===== config.mk =====
export PLATFORM = asap7
export DESIGN_NAME = decode_ctrl_pipe
export DESIGN_NICKNAME = d
export VERILOG_FILES = /design/src/rtl/ctrl_pkg.sv /design/src/rtl/decode_ctrl_pipe_stage.sv /design/src/rtl/decode_ctrl_pipe.sv
export SDC_FILE = /design/constraint.sdc
export NUM_CORES = 1
export LEC_CHECK = 0
export BUFFER_PORTS_ARGS = -buffer_cell BUFx4_ASAP7_75t_R
export CAP_MARGIN = 10
export CELL_PAD_IN_SITES_DETAIL_PLACEMENT = 1
export CELL_PAD_IN_SITES_GLOBAL_PLACEMENT = 1
export CORE_MARGIN = 0.75
export CORE_UTILIZATION = 51
export CORNER = TC
export DETAILED_ROUTE_END_ITERATION = 10
export PLACE_DENSITY_LB_ADDON = 0.3
export RECOVER_POWER = 100
export SKIP_LAST_GASP = 1
export SLEW_MARGIN = 25
export SYNTH_ARGS = -nofsm -noshare
export SYNTH_HDL_FRONTEND = slang
export SYNTH_SLANG_ARGS = --single-unit

===== constraint.sdc =====
# times in ps, capacitances in fF
create_clock -name clk -period 690 [get_ports clk]
set_input_delay 0 -clock clk [delete_from_list [all_inputs] [get_ports clk]]
set_output_delay 0 -clock clk [all_outputs]
set_load 2 [all_outputs]

===== src/rtl/ctrl_pkg.sv =====
// Field layout of the decoder control word and helpers shared by the
// control pipeline and its benches.
package ctrl_pkg;

   localparam int AF_W   = 4;
   localparam int I_W    = 1;
   localparam int AMS_W  = 1;
   localparam int SHT_W  = 3;
   localparam int GPWE_W = 1;
   localparam int GPMS_W = 2;
   localparam int BF_W   = 4;
   localparam int PCMS_W = 2;
   localparam int MWE_W  = 1;

   localparam int FIXED_W = AF_W + I_W + AMS_W + SHT_W + GPWE_W + GPMS_W + BF_W + PCMS_W + MWE_W;

   localparam int DEFAULT_REG_W = 5;
   localparam logic [GPMS_W-1:0] GP_SEL_MEM = 2'b01;

   function automatic int ctrl_w(input int reg_w);
      return FIXED_W + 4 * reg_w;
   endfunction

   // Field LSB offsets, word packed MSB-first as af ... rd.
   localparam int RD_LSB = 0;
   function automatic int rt_lsb(input int reg_w);   return reg_w;          endfunction
   function automatic int rs_lsb(input int reg_w);   return 2 * reg_w;      endfunction
   function automatic int mwe_lsb(input int reg_w);  return 3 * reg_w;      endfunction
   function automatic int pcms_lsb(input int reg_w); return 3 * reg_w + 1;  endfunction
   function automatic int bf_lsb(input int reg_w);   return 3 * reg_w + 3;  endfunction
   function automatic int gpms_lsb(input int reg_w); return 3 * reg_w + 7;  endfunction
   function automatic int gpwe_lsb(input int reg_w); return 3 * reg_w + 9;  endfunction
   function automatic int cad_lsb(input int reg_w);  return 3 * reg_w + 10; endfunction
   function automatic int sht_lsb(input int reg_w);  return 4 * reg_w + 10; endfunction
   function automatic int ams_lsb(input int reg_w);  return 4 * reg_w + 13; endfunction
   function automatic int i_lsb(input int reg_w);    return 4 * reg_w + 14; endfunction
   function automatic int af_lsb(input int reg_w);   return 4 * reg_w + 15; endfunction

   typedef struct packed {
      logic [AF_W-1:0]          af;
      logic                     i;
      logic                     alu_mux_sel;
      logic [SHT_W-1:0]         shift_type;
      logic [DEFAULT_REG_W-1:0] cad;
      logic                     gp_we;
      logic [GPMS_W-1:0]        gp_mux_sel;
      logic [BF_W-1:0]          bf;
      logic [PCMS_W-1:0]        pc_mux_select;
      logic                     mem_wren;
      logic [DEFAULT_REG_W-1:0] rs;
      logic [DEFAULT_REG_W-1:0] rt;
      logic [DEFAULT_REG_W-1:0] rd;
   } ctrl_word_t;

endpackage


===== src/rtl/decode_ctrl_pipe_stage.sv =====
// One {valid, word} pipeline register; clear beats load, otherwise it holds.
// An invalid stage always stores an all-zero word.
module ctrl_stage #(
   parameter int W = 39
) (
   input  logic         clk,
   input  logic         rst_n,
   input  logic         clear_i,
   input  logic         load_i,
   input  logic         valid_i,
   input  logic [W-1:0] word_i,
   output logic         valid_o,
   output logic [W-1:0] word_o
);

   logic         valid_q, valid_d;
   logic [W-1:0] word_q, word_d;

   always_comb begin
      valid_d = valid_q;
      word_d  = word_q;
      if (clear_i) begin
         valid_d = 1'b0;
         word_d  = '0;
      end else if (load_i) begin
         valid_d = valid_i;
         word_d  = valid_i ? word_i : '0;
      end
   end

   always_ff @(posedge clk or negedge rst_n) begin
      if (!rst_n) begin
         valid_q <= 1'b0;
         word_q  <= '0;
      end else begin
         valid_q <= valid_d;
         word_q  <= word_d;
      end
   end

   assign valid_o = valid_q;
   assign word_o  = word_q;

endmodule


===== src/rtl/decode_ctrl_pipe.sv =====
// Packs decoder control fields into one word and carries it down a
// NUM_STAGES-deep pipe with stall, flush and load-use bubble insertion.
module decode_ctrl_pipe
   import ctrl_pkg::*;
#(
   parameter int NUM_STAGES = 3,
   parameter int REG_W      = 5,
   parameter int CNT_W      = 16,
   localparam int CTRL_W    = ctrl_w(REG_W)
) (
   input  logic                  clk,
   input  logic                  rst_n,
   input  logic                  in_valid,
   output logic                  in_ready,
   input  logic [3:0]            af,
   input  logic                  i,
   input  logic                  alu_mux_sel,
   input  logic [2:0]            shift_type,
   input  logic [REG_W-1:0]      cad,
   input  logic                  gp_we,
   input  logic [1:0]            gp_mux_sel,
   input  logic [3:0]            bf,
   input  logic [1:0]            pc_mux_select,
   input  logic                  mem_wren,
   input  logic [REG_W-1:0]      rs,
   input  logic [REG_W-1:0]      rt,
   input  logic [REG_W-1:0]      rd,
   input  logic                  stall,
   input  logic                  flush,
   output logic                  out_valid,
   output logic [CTRL_W-1:0]     out_word,
   output logic [NUM_STAGES-1:0] stage_valid,
   output logic                  hazard,
   output logic [CNT_W-1:0]      hazard_count
);

   localparam int CAD_LSB  = cad_lsb(REG_W);
   localparam int GPWE_LSB = gpwe_lsb(REG_W);
   localparam int GPMS_LSB = gpms_lsb(REG_W);

   logic [CTRL_W-1:0]                    in_word;
   logic [NUM_STAGES-1:0]                st_valid;
   logic [NUM_STAGES-1:0][CTRL_W-1:0]    st_word;
   logic [REG_W-1:0]                     s0_cad;
   logic                                 s0_gp_we;
   logic [1:0]                           s0_gp_sel;
   logic                                 take_input;
   logic [CNT_W-1:0]                     hcnt_q, hcnt_d;

   assign in_word = {af, i, alu_mux_sel, shift_type, cad, gp_we, gp_mux_sel,
                     bf, pc_mux_select, mem_wren, rs, rt, rd};

   assign s0_cad    = st_word[0][CAD_LSB +: REG_W];
   assign s0_gp_we  = st_word[0][GPWE_LSB];
   assign s0_gp_sel = st_word[0][GPMS_LSB +: 2];

   // Load-use: stage 0 is a load whose destination the incoming op reads.
   assign hazard = in_valid & st_valid[0] & s0_gp_we & (s0_gp_sel == GP_SEL_MEM) &
                   (s0_cad != '0) & ((s0_cad == rs) | (s0_cad == rt));

   assign in_ready   = ~stall & ~flush & ~hazard;
   assign take_input = in_valid & ~hazard;

   for (genvar gi = 0; gi < NUM_STAGES; gi++) begin : g_stage
      logic              valid_in;
      logic [CTRL_W-1:0] word_in;

      if (gi == 0) begin : g_head
         assign valid_in = take_input;
         assign word_in  = take_input ? in_word : '0;
      end else begin : g_body
         assign valid_in = st_valid[gi-1];
         assign word_in  = st_word[gi-1];
      end

      ctrl_stage #(
         .W(CTRL_W)
      ) u_stage (
         .clk     (clk),
         .rst_n   (rst_n),
         .clear_i (flush),
         .load_i  (~stall),
         .valid_i (valid_in),
         .word_i  (word_in),
         .valid_o (st_valid[gi]),
         .word_o  (st_word[gi])
      );
   end

   always_comb begin
      hcnt_d = hcnt_q;
      if (!flush && !stall && hazard && !(&hcnt_q)) begin
         hcnt_d = hcnt_q + CNT_W'(1);
      end
   end

   always_ff @(posedge clk or negedge rst_n) begin
      if (!rst_n) begin
         hcnt_q <= '0;
      end else begin
         hcnt_q <= hcnt_d;
      end
   end

   assign out_valid    = st_valid[NUM_STAGES-1];
   assign out_word     = st_word[NUM_STAGES-1];
   assign stage_valid  = st_valid;
   assign hazard_count = hcnt_q;

endmodule

==> results of run 1 <==
## synthesized netlist by cell type
master / instances
OAI22x1: 78
XNOR2x1: 10
BUFx3: 1
OR5x1: 5
OR3x1: 13
BUFx6f: 4
INVx1: 100
NAND2x1: 1
AO32x1: 40
AOI21x1: 1
NOR3x1: 2
TIEHIx1: 1
BUFx2: 33
AO211x2: 1
AO21x1: 1
AND5x1: 1
XNOR2x2: 13
OR2x2: 3
NOR2x1: 2
DFFASRHQNx1: 136
OAI21x1: 4
OR4x1: 10
OR3x2: 1
AND2x2: 43
## cells in the final DEF (no fill, tap or decap), drive strengths merged
cell	n
XNOR2	23
OAI22	78
OR3	14
AO21	1
AOI21	1
AO211	1
NAND2	1
OR2	3
OR5	5
INV	112
NOR3	2
AO32	40
NOR2	2
OAI21	4
TIEHI	136
AND2	43
AND5	1
OR4	10
DFFASRHQN	136
BUF	251
## worst max-delay path by stage
stage                                        from  slack [ps]               to  cells after the start
floorplan           g_stage[0].u_stage.word_o[29]         389  hazard_count[1]                      6
global placement    g_stage[0].u_stage.word_o[29]         337         in_ready                      6
detailed placement  g_stage[0].u_stage.word_o[29]         329         in_ready                      6
CTS                 g_stage[0].u_stage.word_o[29]         238         in_ready                      6
global route        g_stage[0].u_stage.word_o[27]         156         in_ready                      6
finish              g_stage[0].u_stage.word_o[27]         165         in_ready                      6
## final cells by class
class                           instances  area share, %
Timing Repair Buffer                  231           17.0
Clock inverter                         12          0.926
Inverter                              100           3.70
Clock buffer                           20           3.37
Sequential cell                       136           43.6
Tap cell                               96           2.37
Tie cell                              136           5.04
Multi-Input combinational cell        229           24.0
## sequential cells by signal (all words and copies together), names as in the netlist
name and flops:
g_stage.u_stage.word_o 117, hazard_count 16, g_stage.u_stage.valid_o 3
## worst max-delay path, stage by stage, from the launching register on
cell and delay (ps):
DFFASRHQNx1 88, XNOR2x1 34, OR5x1 54, AND2x2 29
OR3x1 123, AND2x2 65, BUFx4 29
## metrics by stage
stage                     setup WS, ps  hold slack [ps]  instance area [um2]  utilization (%)  total power, mW
after global placement             337             32.9                  104             61.4            0.181
after global routing               156            0.687                  118             69.7            0.436
after detailed placement           329             30.3                  104             61.4            0.182
final                              165             3.21                  118             69.7            0.427
after floorplan                    389            -21.2                 93.3                -            0.168
after CTS                          238           0.0459                  117             69.2            0.419
## routing by layer
metal | global-route usage, % | vias up | part of all wire [%]
M1 | - | 2264 | -
M6 | 0 | 0 | 0
M7 | 0 | - | 0
M3 | 31.0 | 661 | 56
M5 | 4.08 | 0 | 3.8
M2 | 28.0 | 3792 | 29
M4 | 3.62 | 105 | 11
## power by group through the flow
| stage | combinational, mW | clock, mW | sequential, mW |
|---|---|---|---|
| global placement | 0.0380 | 0 | 0.143 |
| global route | 0.0551 | 0.241 | 0.140 |
| detailed placement | 0.0384 | 0 | 0.143 |
| finish | 0.0529 | 0.234 | 0.140 |
| CTS | 0.0489 | 0.230 | 0.140 |
| floorplan | 0.0248 | 0 | 0.143 |
## kinds of logic after synthesis
logic type | synth area share, %
xor+xnor | 4.39
compound gates | 19.4
buf+inv | 8.53
simple gates | 8.66
flops | 59.0
other cells | 0.0501
## timing repair
action | 4_1_cts | 5_1_grt
setup buffers | 0 | 0
hold buffers | 110 | 8
hold endpoints to repair | 101 | 33
setup endpoints to repair | 0 | 0
==> summary.txt, run 1 <==
Finish
  • Area delta synth->final: 35.2%
  • Layout cell share with drive strength beyond 1: 37.4%
  • Cell Count, Final, Fillers Out: 960
  • N_diodes: 0
  • Filler instances: 1214
  • # nets final: 895
  • Multi-input logic area: 28.3 um2
  • Register area: 51.6 um2

Floorplan
  • Initial Utilization: 51.6%
  • Core Area: 169 um2
  • Row cnt: 48
  • I/O pin count: 105
  • Die Ht: 14.6 um
  • Die area: 213 um2
  • Width of the die: 14.6 um

Drt
  • Iteration-0 DRC Markers: 267
  • M3 wire len: 1370 um
  • Post-route ant nets: 0
  • Drt first pass iters: 4
  • Post-Route WL: 2460 um
  • Vias per Instance: 7.11
  • Wl on M2: 714 um
  • Vias: 6822
  • M4 WL post-DR: 282 um
  • Routed wire per std cell: 2.56 um
  • Drc violations: 0

Global route
  • First-pass GRT wire length: 3600 um
  • Gr usage total: 13.7%
  • Largest net degree at the start of global routing: 77
  • GRT Residual Overflow: 0
  • Number of global-route vias before repair: 6441

Setup path
  • Cells on worst reg2reg path: 6
  • Worst EP arrival: 525 ps
  • Crit Path Max Fanout: 43
  • R2R Setup Slk: 244 ps
  • Critical path class: reg2out
  • Crit. End Element: output port
  • Critical Path Start Type: flop
  • Critical R2R Capture: g_stage[0].u_stage.word_o[17]
  • Req. time, crit path: 690 ps
  • Worst r2r src: g_stage[0].u_stage.word_o[27]

Min path
  • Hold wc startpoint: rd[4]
  • Worst hold path type: in2reg
  • Worst Hold End: g_stage[0].u_stage.word_o[4]
  • Hold Path Cell Cnt: 5

STA
  • Setup TNS: 0 ps
  • Final Max Slew Viols: 0
  • Final hold viol count: 0
  • Final setup violation count: 0
  • Fin Clk Skew: 5.99 ps
  • RSZ-0062 raised after global routing: false
  • Crit path time final: 525 ps
  • Max Freq: 1900 MHz
  • Rel. slew slack: 0.00964%
  • Final period util: 76.1%
  • Worst-margin pin slew: 320 ps

CTS
  • CTS tree: built
  • Clock sinks: 136
  • CTS Buffer Depth: 2
  • Clk Latency, worst-skew pair: 84 ps
  • Clk root buf: BUFx4
  • TritonCTS buffer count: 17
  • Worst-path clk slew: 16 ps
  • # H-tree levels: 4

Synthesis
  • Sequential element share of the synthesized area: 59.0%
  • Synth unique cells: 24
  • Yosys warning count: 1
  • Synth area leaders: DFFASRHQNx1 59%, OAI22x1 13%, AO32x1 5.3%
  • Syn Inst Count: 504
  • Yosys top cell area share: 59.0%
  • Mapped Avg Cell Area: 0.173 um2
  • Synthesized cell area: 87.4 um2
  • Cell taking the most area after synthesis: DFFASRHQNx1
  • Seq cells post-synth: 136

Pwr
  • Leakage: 82.8 nW
  • Switching part of the total power: 32.5%
  • Sequential power share: 32.8%
  • Switching pwr: 139 uW
  • VDD IR max: 0.00208 V
  • Clock power frac: 54.8%
  • Logic pwr share: 12.4%
  • Power Density: 3610 nW/um2
  • Power Internal: 288 uW

Place
  • GP Congestion: 0.548
  • Port-buffer cells: 104
  • Placed Instances: 806
  • Post-DP HPWL: 1260 um

Outcome
  • Status: finished, final reports clean

Job
  • Max Cap Viol: 0
No activity file was read; power rests on OpenSTA's default activity.
==> inputs of run 2 (changes only) <==
--- a/config.mk
+++ b/config.mk
@@ -5,12 +5,13 @@
 export SDC_FILE = /design/constraint.sdc
 export NUM_CORES = 1
 export LEC_CHECK = 0
+export ABC_AREA = 1
 export BUFFER_PORTS_ARGS = -buffer_cell BUFx4_ASAP7_75t_R
 export CAP_MARGIN = 10
 export CELL_PAD_IN_SITES_DETAIL_PLACEMENT = 1
 export CELL_PAD_IN_SITES_GLOBAL_PLACEMENT = 1
 export CORE_MARGIN = 0.75
-export CORE_UTILIZATION = 51
+export CORE_UTILIZATION = 42
 export CORNER = TC
 export DETAILED_ROUTE_END_ITERATION = 10
 export PLACE_DENSITY_LB_ADDON = 0.3
==> constraint.sdc (replaced) <==
# times in ps, capacitances in fF
create_clock -name clk -period 440 [get_ports clk]
set_input_delay 0 -clock clk [delete_from_list [all_inputs] [get_ports clk]]
set_output_delay 0 -clock clk [all_outputs]
set_load 2 [all_outputs]
==> run 2 against run 1 <==
  * The flow now finishes with violations (slew limit)
  * Sequential cell count unchanged
  * Non-clock buffer count increased by 42
  * Clock skew increased by 0.20 ps
  * Critical path type is now reg2reg
  * Largest power group unchanged
  * Highest routed layer unchanged
==> summary.txt, run 2 <==
Min path
  • Worst hold path type: in2reg
  • Hold Path Cell Cnt: 7 (+2)
  • Worst Hold End: g_stage[0].u_stage.word_o[24]
  • Hold wc startpoint: gp_we

CTS
  • # H-tree levels: 4 (unchanged)
  • Setup Buffers After CTS: 0 (unchanged)
  • Clock sinks: 136 (unchanged)
  • Clk root buf: BUFx4
  • CTS Buffer Depth: 2 (unchanged)
  • TritonCTS buffer count: 17 (unchanged)
  • CTS tree: built
  • Worst-path clk slew: 16 ps (about the same)
  • Clk Latency, worst-skew pair: 85 ps (about the same)

Pwr
  • Logic pwr share: 13.6% (+1.2 points)
  • Leakage: 97.4 nW (+18%)
  • Switching pwr: 218 uW (+57%)
  • Power Internal: 457 uW (+59%)
  • VDD IR max: 0.00217 V (+4.1%)
  • Sequential power share: 31.8% (-1.0 points)
  • Clock power frac: 54.6% (-0.2 points)
  • Switching part of the total power: 32.3% (-0.22 points)
  • PnR Total Power: 675 uW (+58%)
  • Power Density: 5220 nW/um2 (+44%)

STA
  • Rel. slew slack: -10.2% (-10 points)
  • Final setup violation count: 0 (unchanged)
  • Crit path time final: 380 ps
  • Max Freq: 2630 MHz
  • Final Max Slew Viols: 78 (+78)
  • Setup TNS: 0 ps (unchanged)
  • Fin Clk Skew: 6.18 ps (+0.197 ps)
  • Final hold viol count: 0 (unchanged)
  • Worst-margin pin slew: 353 ps (+32.7 ps)
  • RSZ-0062 raised after global routing: false
  • Final period util: 86.3%

Drt
  • M4 WL post-DR: 152 um (-46%)
  • Iteration-0 DRC Markers: 134 (-50%)
  • Vias per Instance: 6.30 (-11%)
  • Drt first pass iters: 3 (-1)
  • M3 wire len: 1260 um (-8.3%)
  • Post-route ant nets: 0 (unchanged)
  • Routed wire per std cell: 1.96 um (-24%)
  • Wl on M2: 772 um (+8.1%)
  • Post-Route WL: 2250 um (-8.6%)
  • Drc violations: 0 (unchanged)
  • Vias: 7240 (+6.1%)

Outcome
  • Status: finished, violations left
  • Violated checks: slew limit

Synthesis
  • Synth unique cells: 26 (+8.3%)
  • Synth cell count leaders: 180 x INVx1, 136 x DFFASRHQNx1, 78 x AO32x1
  • Seq cells post-synth: 136 (unchanged)
  • Ys flop type: DFFASRHQNx1
  • Yosys warning count: 1 (unchanged)
  • Synthesized cell area: 95.0 um2 (+8.7%)
  • Mapped Avg Cell Area: 0.149 um2 (-14%)
  • Post-synth ARST share: 100% (unchanged)
  • Syn Inst Count: 638 (+27%)
  • Cell taking the most area after synthesis: DFFASRHQNx1
  • Synth area leaders: DFFASRHQNx1 54%, AO32x1 9.6%, INVx1 8.3%
  • Count leader, synth: INVx1
  • Yosys top cell area share: 54.3% (-4.7 points)
  • Sequential element share of the synthesized area: 54.3% (-4.7 points)

Floorplan
  • I/O pin count: 105 (unchanged)
  • Initial Utilization: 42.6% (-9.0 points)
  • Row cnt: 55 (+15%)
  • Die area: 274 um2 (+28%)
  • Width of the die: 16.5 um (+13%)
  • Die Ht: 16.5 um (+13%)
  • Core Area: 223 um2 (+32%)

Global route
  • Largest net degree at the start of global routing: 121 (+57%)
  • Gr usage total: 10.4% (-3.3 points)
  • GRT Residual Overflow: 0 (unchanged)
  • First-pass GRT wire length: 3700 um (+2.8%)
  • Number of global-route vias before repair: 7448 (+16%)

Finish
  • Largest register FFs: 117 (unchanged)
  • Area delta synth->final: 36.1%
  • Layout cell share with drive strength beyond 1: 32.8% (-4.6 points)
  • # nets final: 1071 (+20%)
  • Most frequent cells in the layout: 183 x INVx1, 165 x BUFx2, 136 x DFFASRHQNx1, 136 x TIEHIx1, 105 x BUFx4
  • Commonest non-fill, non-tap cell in the layout: INVx1
  • Design Area, Final: 129 um2 (+9.5%)
  • Filler instances: 1597 (+32%)
  • N_diodes: 0 (unchanged)

Place
  • Post-DP HPWL: 1330 um (+5.6%)
  • GP Congestion: 0.548 (about the same)
  • DP Area: 112 um2 (+7.7%)
  • Port-buffer cells: 104 (unchanged)

Setup path
  • Critical path class: reg2reg
  • Crit. End Element: flop
  • Crit Path Max Fanout: 15 (-65%)
  • Worst r2r src: g_stage[0].u_stage.word_o[25]
  • Req. time, crit path: 516 ps (-174 ps)
  • Worst EP arrival: 456 ps (-69 ps)
  • Cells on worst reg2reg path: 9 (+3)
  • Critical R2R Capture: g_stage[0].u_stage.word_o[3]
  • Critical Path Start Type: flop
  • R2R Setup Slk: 60 ps (-184 ps)

Job
  • Max Cap Viol: 0 (unchanged)
## run 2: final cells by class
type                    instances  area [um2]  share of cell area, %
well taps                     110        3.21                   2.48
tie cells                     136        5.95                   4.60
clock buffers                  21        4.13                   3.19
clock inverters                11        1.06                  0.823
inverters                     184        8.11                   6.27
repair buffers                273        23.4                   18.1
flip-flops and latches        136        51.6                   39.9
multi-input cells             279        31.9                   24.6
## run 2: worst max-delay path, stage by stage, from the launching register on
cell,delay (ps)
DFFASRHQNx1,88
AND2x2,41
NAND2x1,18
NAND3x1,13
AOI21x1,27
NOR2x2,17
NAND2x1,67
BUFx12,57
OAI21x1,13
BUFx2,22
## run 2: cell families after synthesis
kind of cell              share of synthesized area, %
AOI/OAI and AO/OA                                 18.8
xor gates and xnor gates                          4.08
buffers and inverters                             12.0
DFF                                               54.3
other                                           0.0460
and+or+nand+nor                                   10.8
## run 2: stage by stage
| step | instances | hold slack [ps] | utilization (%) | worst slack, ps |
|---|---|---|---|---|
| after CTS | 1147 | 2.59 | 57.9 | 57.5 |
| after global placement | 954 | 30.1 | 50.3 | 91.8 |
| after detailed placement | 954 | 30.2 | 50.3 | 83.4 |
| final | 1150 | 6.24 | 58.0 | 60.2 |
| after global routing | 1150 | 2.81 | 58.0 | 50.0 |
| after floorplan | 773 | -21.2 | - | 140 |
## run 2: power by group through the flow
stage	logic (mW)	registers, mW	clock network [mW]
2_1_floorplan	0.0449	0.219	0
3_3_place_gp	0.0661	0.220	0
3_5_place_dp	0.0669	0.220	0
4_1_cts	0.0894	0.215	0.371
5_1_grt	0.0967	0.215	0.384
6_report	0.0916	0.215	0.369
## run 2: timing repair
| item | 4_1_cts | 5_1_grt |
|---|---|---|
| endpoints found under the setup margin | 0 | 0 |
| hold buffers | 161 | 1 |
| hold endpoints to repair | 98 | 9 |
## run 2: how the worst max path moves through the flow
stage / from / slack [ps] / end / depth (start not counted)
CTS: g_stage[0].u_stage.word_o[25] / 58 / g_stage[0].u_stage.word_o[35] / 8
finish: g_stage[0].u_stage.word_o[25] / 60 / g_stage[0].u_stage.word_o[3] / 9
global route: g_stage[0].u_stage.word_o[25] / 50 / g_stage[0].u_stage.word_o[3] / 9
global placement: g_stage[0].u_stage.word_o[25] / 92 / g_stage[0].u_stage.valid_o / 7
detailed placement: g_stage[0].u_stage.word_o[25] / 83 / g_stage[0].u_stage.word_o[36] / 7
floorplan: hazard_count[0] / 140 / hazard_count[10] / 8
## run 2: metal layers
metal	vias to the layer above	part of all wire, %	track usage, %
M1	2662	-	-
M2	4093	34	20.8
M3	400	56	24.0
M4	85	6.8	2.57
M5	0	3.0	2.74
M6	0	0	0
M7	-	0	0
==> inputs of run 3 (changes only) <==
--- a/config.mk
+++ b/config.mk
@@ -11,7 +11,7 @@
 export CELL_PAD_IN_SITES_DETAIL_PLACEMENT = 1
 export CELL_PAD_IN_SITES_GLOBAL_PLACEMENT = 1
 export CORE_MARGIN = 0.75
-export CORE_UTILIZATION = 42
+export CORE_UTILIZATION = 47
 export CORNER = TC
 export DETAILED_ROUTE_END_ITERATION = 10
 export PLACE_DENSITY_LB_ADDON = 0.3
==> constraint.sdc (replaced) <==
# times in ps, capacitances in fF
create_clock -name clk -period 360 [get_ports clk]
set_input_delay 0 -clock clk [delete_from_list [all_inputs] [get_ports clk]]
set_output_delay 0 -clock clk [all_outputs]
set_load 2 [all_outputs]
==> run 3 against run 2 <==
  * The flow now finishes without violations
  * Die area fell by 9.7%
  * Clock power increased by 19%
  * First-iteration DRC count is 73% higher
  * Clock skew is 0.53 ps lower
  * Global-route usage up 1.5 points
  * Non-clock buffer count grew 9
  * Critical path depth fell by 1
  * Cell count about the same
  * Largest cell class unchanged
  * Largest power group unchanged
==> summary.txt, run 3 (synthesized netlist as in run 2, its figures left out) <==
CTS
  • Setup Buffers After CTS: 0 (unchanged)
  • CTS tree: built
  • # H-tree levels: 4 (unchanged)
  • TritonCTS buffer count: 17 (unchanged)
  • Clock sinks: 136 (unchanged)
  • Clk root buf: BUFx4
  • Worst-path clk slew: 16 ps (about the same)
  • Clk Latency, worst-skew pair: 84 ps (about the same)
  • CTS Buffer Depth: 2 (unchanged)

Drt
  • Post-Route WL: 2300 um (+2.2%)
  • Drt first pass iters: 4 (+1)
  • Routed wire per std cell: 2.00 um (+2.1%)
  • Vias per Instance: 6.40 (+1.6%)
  • Wl on M2: 751 um (-2.7%)
  • M4 WL post-DR: 210 um (+38%)
  • Drc violations: 0 (unchanged)
  • Vias: 7363 (+1.7%)
  • Post-route ant nets: 0 (unchanged)
  • Iteration-0 DRC Markers: 232 (+73%)
  • M3 wire len: 1270 um (+1.3%)

Finish
  • Filler instances: 1521 (-4.8%)
  • Commonest non-fill, non-tap cell in the layout: INVx1
  • Most frequent cells in the layout: 183 x INVx1, 173 x BUFx2, 136 x DFFASRHQNx1, 136 x TIEHIx1, 105 x BUFx4
  • Register area: 51.6 um2 (unchanged)
  • Cell Count, Final, Fillers Out: 1151 (+0.087%)
  • Multi-input logic area: 31.9 um2 (+0.18%)
  • # nets final: 1080 (+0.84%)
  • Area delta synth->final: 36.5%
  • Layout cell share with drive strength beyond 1: 33.3% (+0.54 points)
  • Largest register FFs: 117 (unchanged)
  • Finished Core Util: 65.0% (+7.0 points)
  • N_diodes: 0 (unchanged)

Place
  • Post-DP HPWL: 1320 um (-0.25%)
  • GP Congestion: 0.553 (+0.89%)
  • Dpl ws: 40.6 ps (-42.8 ps)
  • Placed Instances: 954 (unchanged)
  • Port-buffer cells: 104 (unchanged)

Setup path
  • Largest stage delay on the critical path: 79 ps (-8 ps)
  • Most frequent CP cell: NOR2x2
  • Worst EP arrival: 401 ps (-55 ps)
  • Cells on worst reg2reg path: 8 (-1)
  • Critical Path Start Type: flop
  • Crit Path Max Fanout: 10 (-5)
  • Worst path cell trace: NOR2x2 -> NAND2x2 -> NOR2x2 -> NAND3x2 -> NOR2x2 -> NAND2x1 -> NAND2x2 -> OAI21x1
  • Crit. End Element: flop
  • Slowest CP cell: DFFASRHQNx1
  • Req. time, crit path: 421 ps (-96 ps)
  • Critical path class: reg2reg

Min path
  • Worst hold path type: in2reg
  • Hold Path Cell Cnt: 7 (unchanged)

STA
  • Final Max Slew Viols: 0 (-100%)
  • RSZ-0062 raised after global routing: false
  • Hold WS: 6.40 ps (+0.158 ps)
  • Final setup violation count: 0 (unchanged)
  • Final period util: 94.6% (+8.2 points)
  • Worst setup margin: 19.6 ps (-40.6 ps)
  • Final hold viol count: 0 (unchanged)
  • Crit path time final: 340 ps (-39.4 ps)
  • Max Freq: 2940 MHz (+12%)
  • Rel. slew slack: 13.1% (+23 points)
  • Fin Clk Skew: 5.65 ps (-0.529 ps)
  • Setup TNS: 0 ps (unchanged)
  • Worst-margin pin slew: 278 ps (-74.8 ps)

Global route
  • Gr usage total: 11.8% (+1.5 points)
  • First-pass GRT wire length: 3710 um (+0.30%)
  • Largest net degree at the start of global routing: 91 (-25%)
  • GRT Residual Overflow: 0 (unchanged)
  • Number of global-route vias before repair: 7319 (-1.7%)

Pwr
  • Leakage: 98.0 nW (+0.61%)
  • Power Internal: 569 uW (+24%)
  • Logic pwr share: 14.0% (+0.4 points)
  • Switching pwr: 245 uW (+13%)
  • Clock power frac: 53.7% (-0.9 points)
  • VDD IR max: 0.00302 V (+39%)
  • Sequential power share: 32.3% (+0.5 points)
  • Switching part of the total power: 30.1% (-2.2 points)
  • Power Density: 6280 nW/um2 (+20%)

Floorplan
  • Initial Utilization: 47.6% (+5.0 points)
  • Die area: 247 um2 (-9.7%)
  • I/O pin count: 105 (unchanged)
  • Core Area: 199 um2 (-11%)
  • Die Ht: 15.7 um (-5.0%)
  • Width of the die: 15.7 um (-5.0%)
  • Row cnt: 52 (-5.5%)

Job
  • Max Cap Viol: 0 (unchanged)

Outcome
  • Status: finished, final reports clean
==> run 3: cell count changes in the layout (fill, tap and decap cells not counted), sizes merged <==
cell	before	now
BUF	294	307
INV	195	189
==> run 3: routing by layer <==
layer | global-route usage, % | up-vias | part of all wire (%)
M7 | 0 | - | 0
M4 | 2.88 | 91 | 9.1
M5 | 3.22 | 0 | 2.9
M3 | 26.4 | 493 | 55
M6 | 0 | 0 | 0
M1 | - | 2678 | -
M2 | 25.1 | 4101 | 33
==> run 3: worst paths after layout <==
path / start / slack (ps) / end
min in group asynchronous: rst_n / 28 / g_stage[0].u_stage.word_o[35]
setup reg to reg: hazard_count[0] / 20 / hazard_count[14]
max in group asynchronous: rst_n / 254 / g_stage[1].u_stage.valid_o
hold / removal: af[0] / 6 / g_stage[0].u_stage.word_o[35]
setup / recovery: hazard_count[0] / 20 / hazard_count[14]
hold reg to reg: hazard_count[15] / 56 / hazard_count[15]
==> run 3: what timing repair did <==
| action | in CTS | in global routing |
|---|---|---|
| hold endpoints to repair | 105 | 0 |
| hold buffers | 167 | 0 |
| gates resized for setup | 0 | 0 |
==> run 3: through the flow <==
stage | cell area [um2] | power, mW
floorplan | 101 | 0.323
global route | 130 | 0.838
CTS | 130 | 0.812
finish | 130 | 0.814
detailed placement | 113 | 0.352
global placement | 113 | 0.350
==> run 3: critical path, delay by kind of cell (launching register included) <==
| family | cells | cell delay [ps] |
|---|---|---|
| flops | 1 | 79 |
| compound gates | 1 | 22 |
| simple gates | 7 | 212 |
==> run 3: layout make-up <==
class	instances	area share (%)
Inverter	184	6.25
Multi-Input combinational cell	279	24.6
Timing Repair Buffer	282	18.6
Tie cell	136	4.59
Tap cell	104	2.34
Clock buffer	25	3.51
Sequential cell	136	39.8
Clock inverter	5	0.326
==> run 3: power by group through the flow <==
| stage | combinational (mW) | clock (mW) | sequential, mW |
|---|---|---|---|
| 3_3_place_gp | 0.0819 | 0 | 0.268 |
| 5_1_grt | 0.120 | 0.456 | 0.263 |
| 4_1_cts | 0.111 | 0.437 | 0.263 |
| 2_1_floorplan | 0.0549 | 0 | 0.268 |
| 3_5_place_dp | 0.0830 | 0 | 0.269 |
| 6_report | 0.114 | 0.438 | 0.263 |
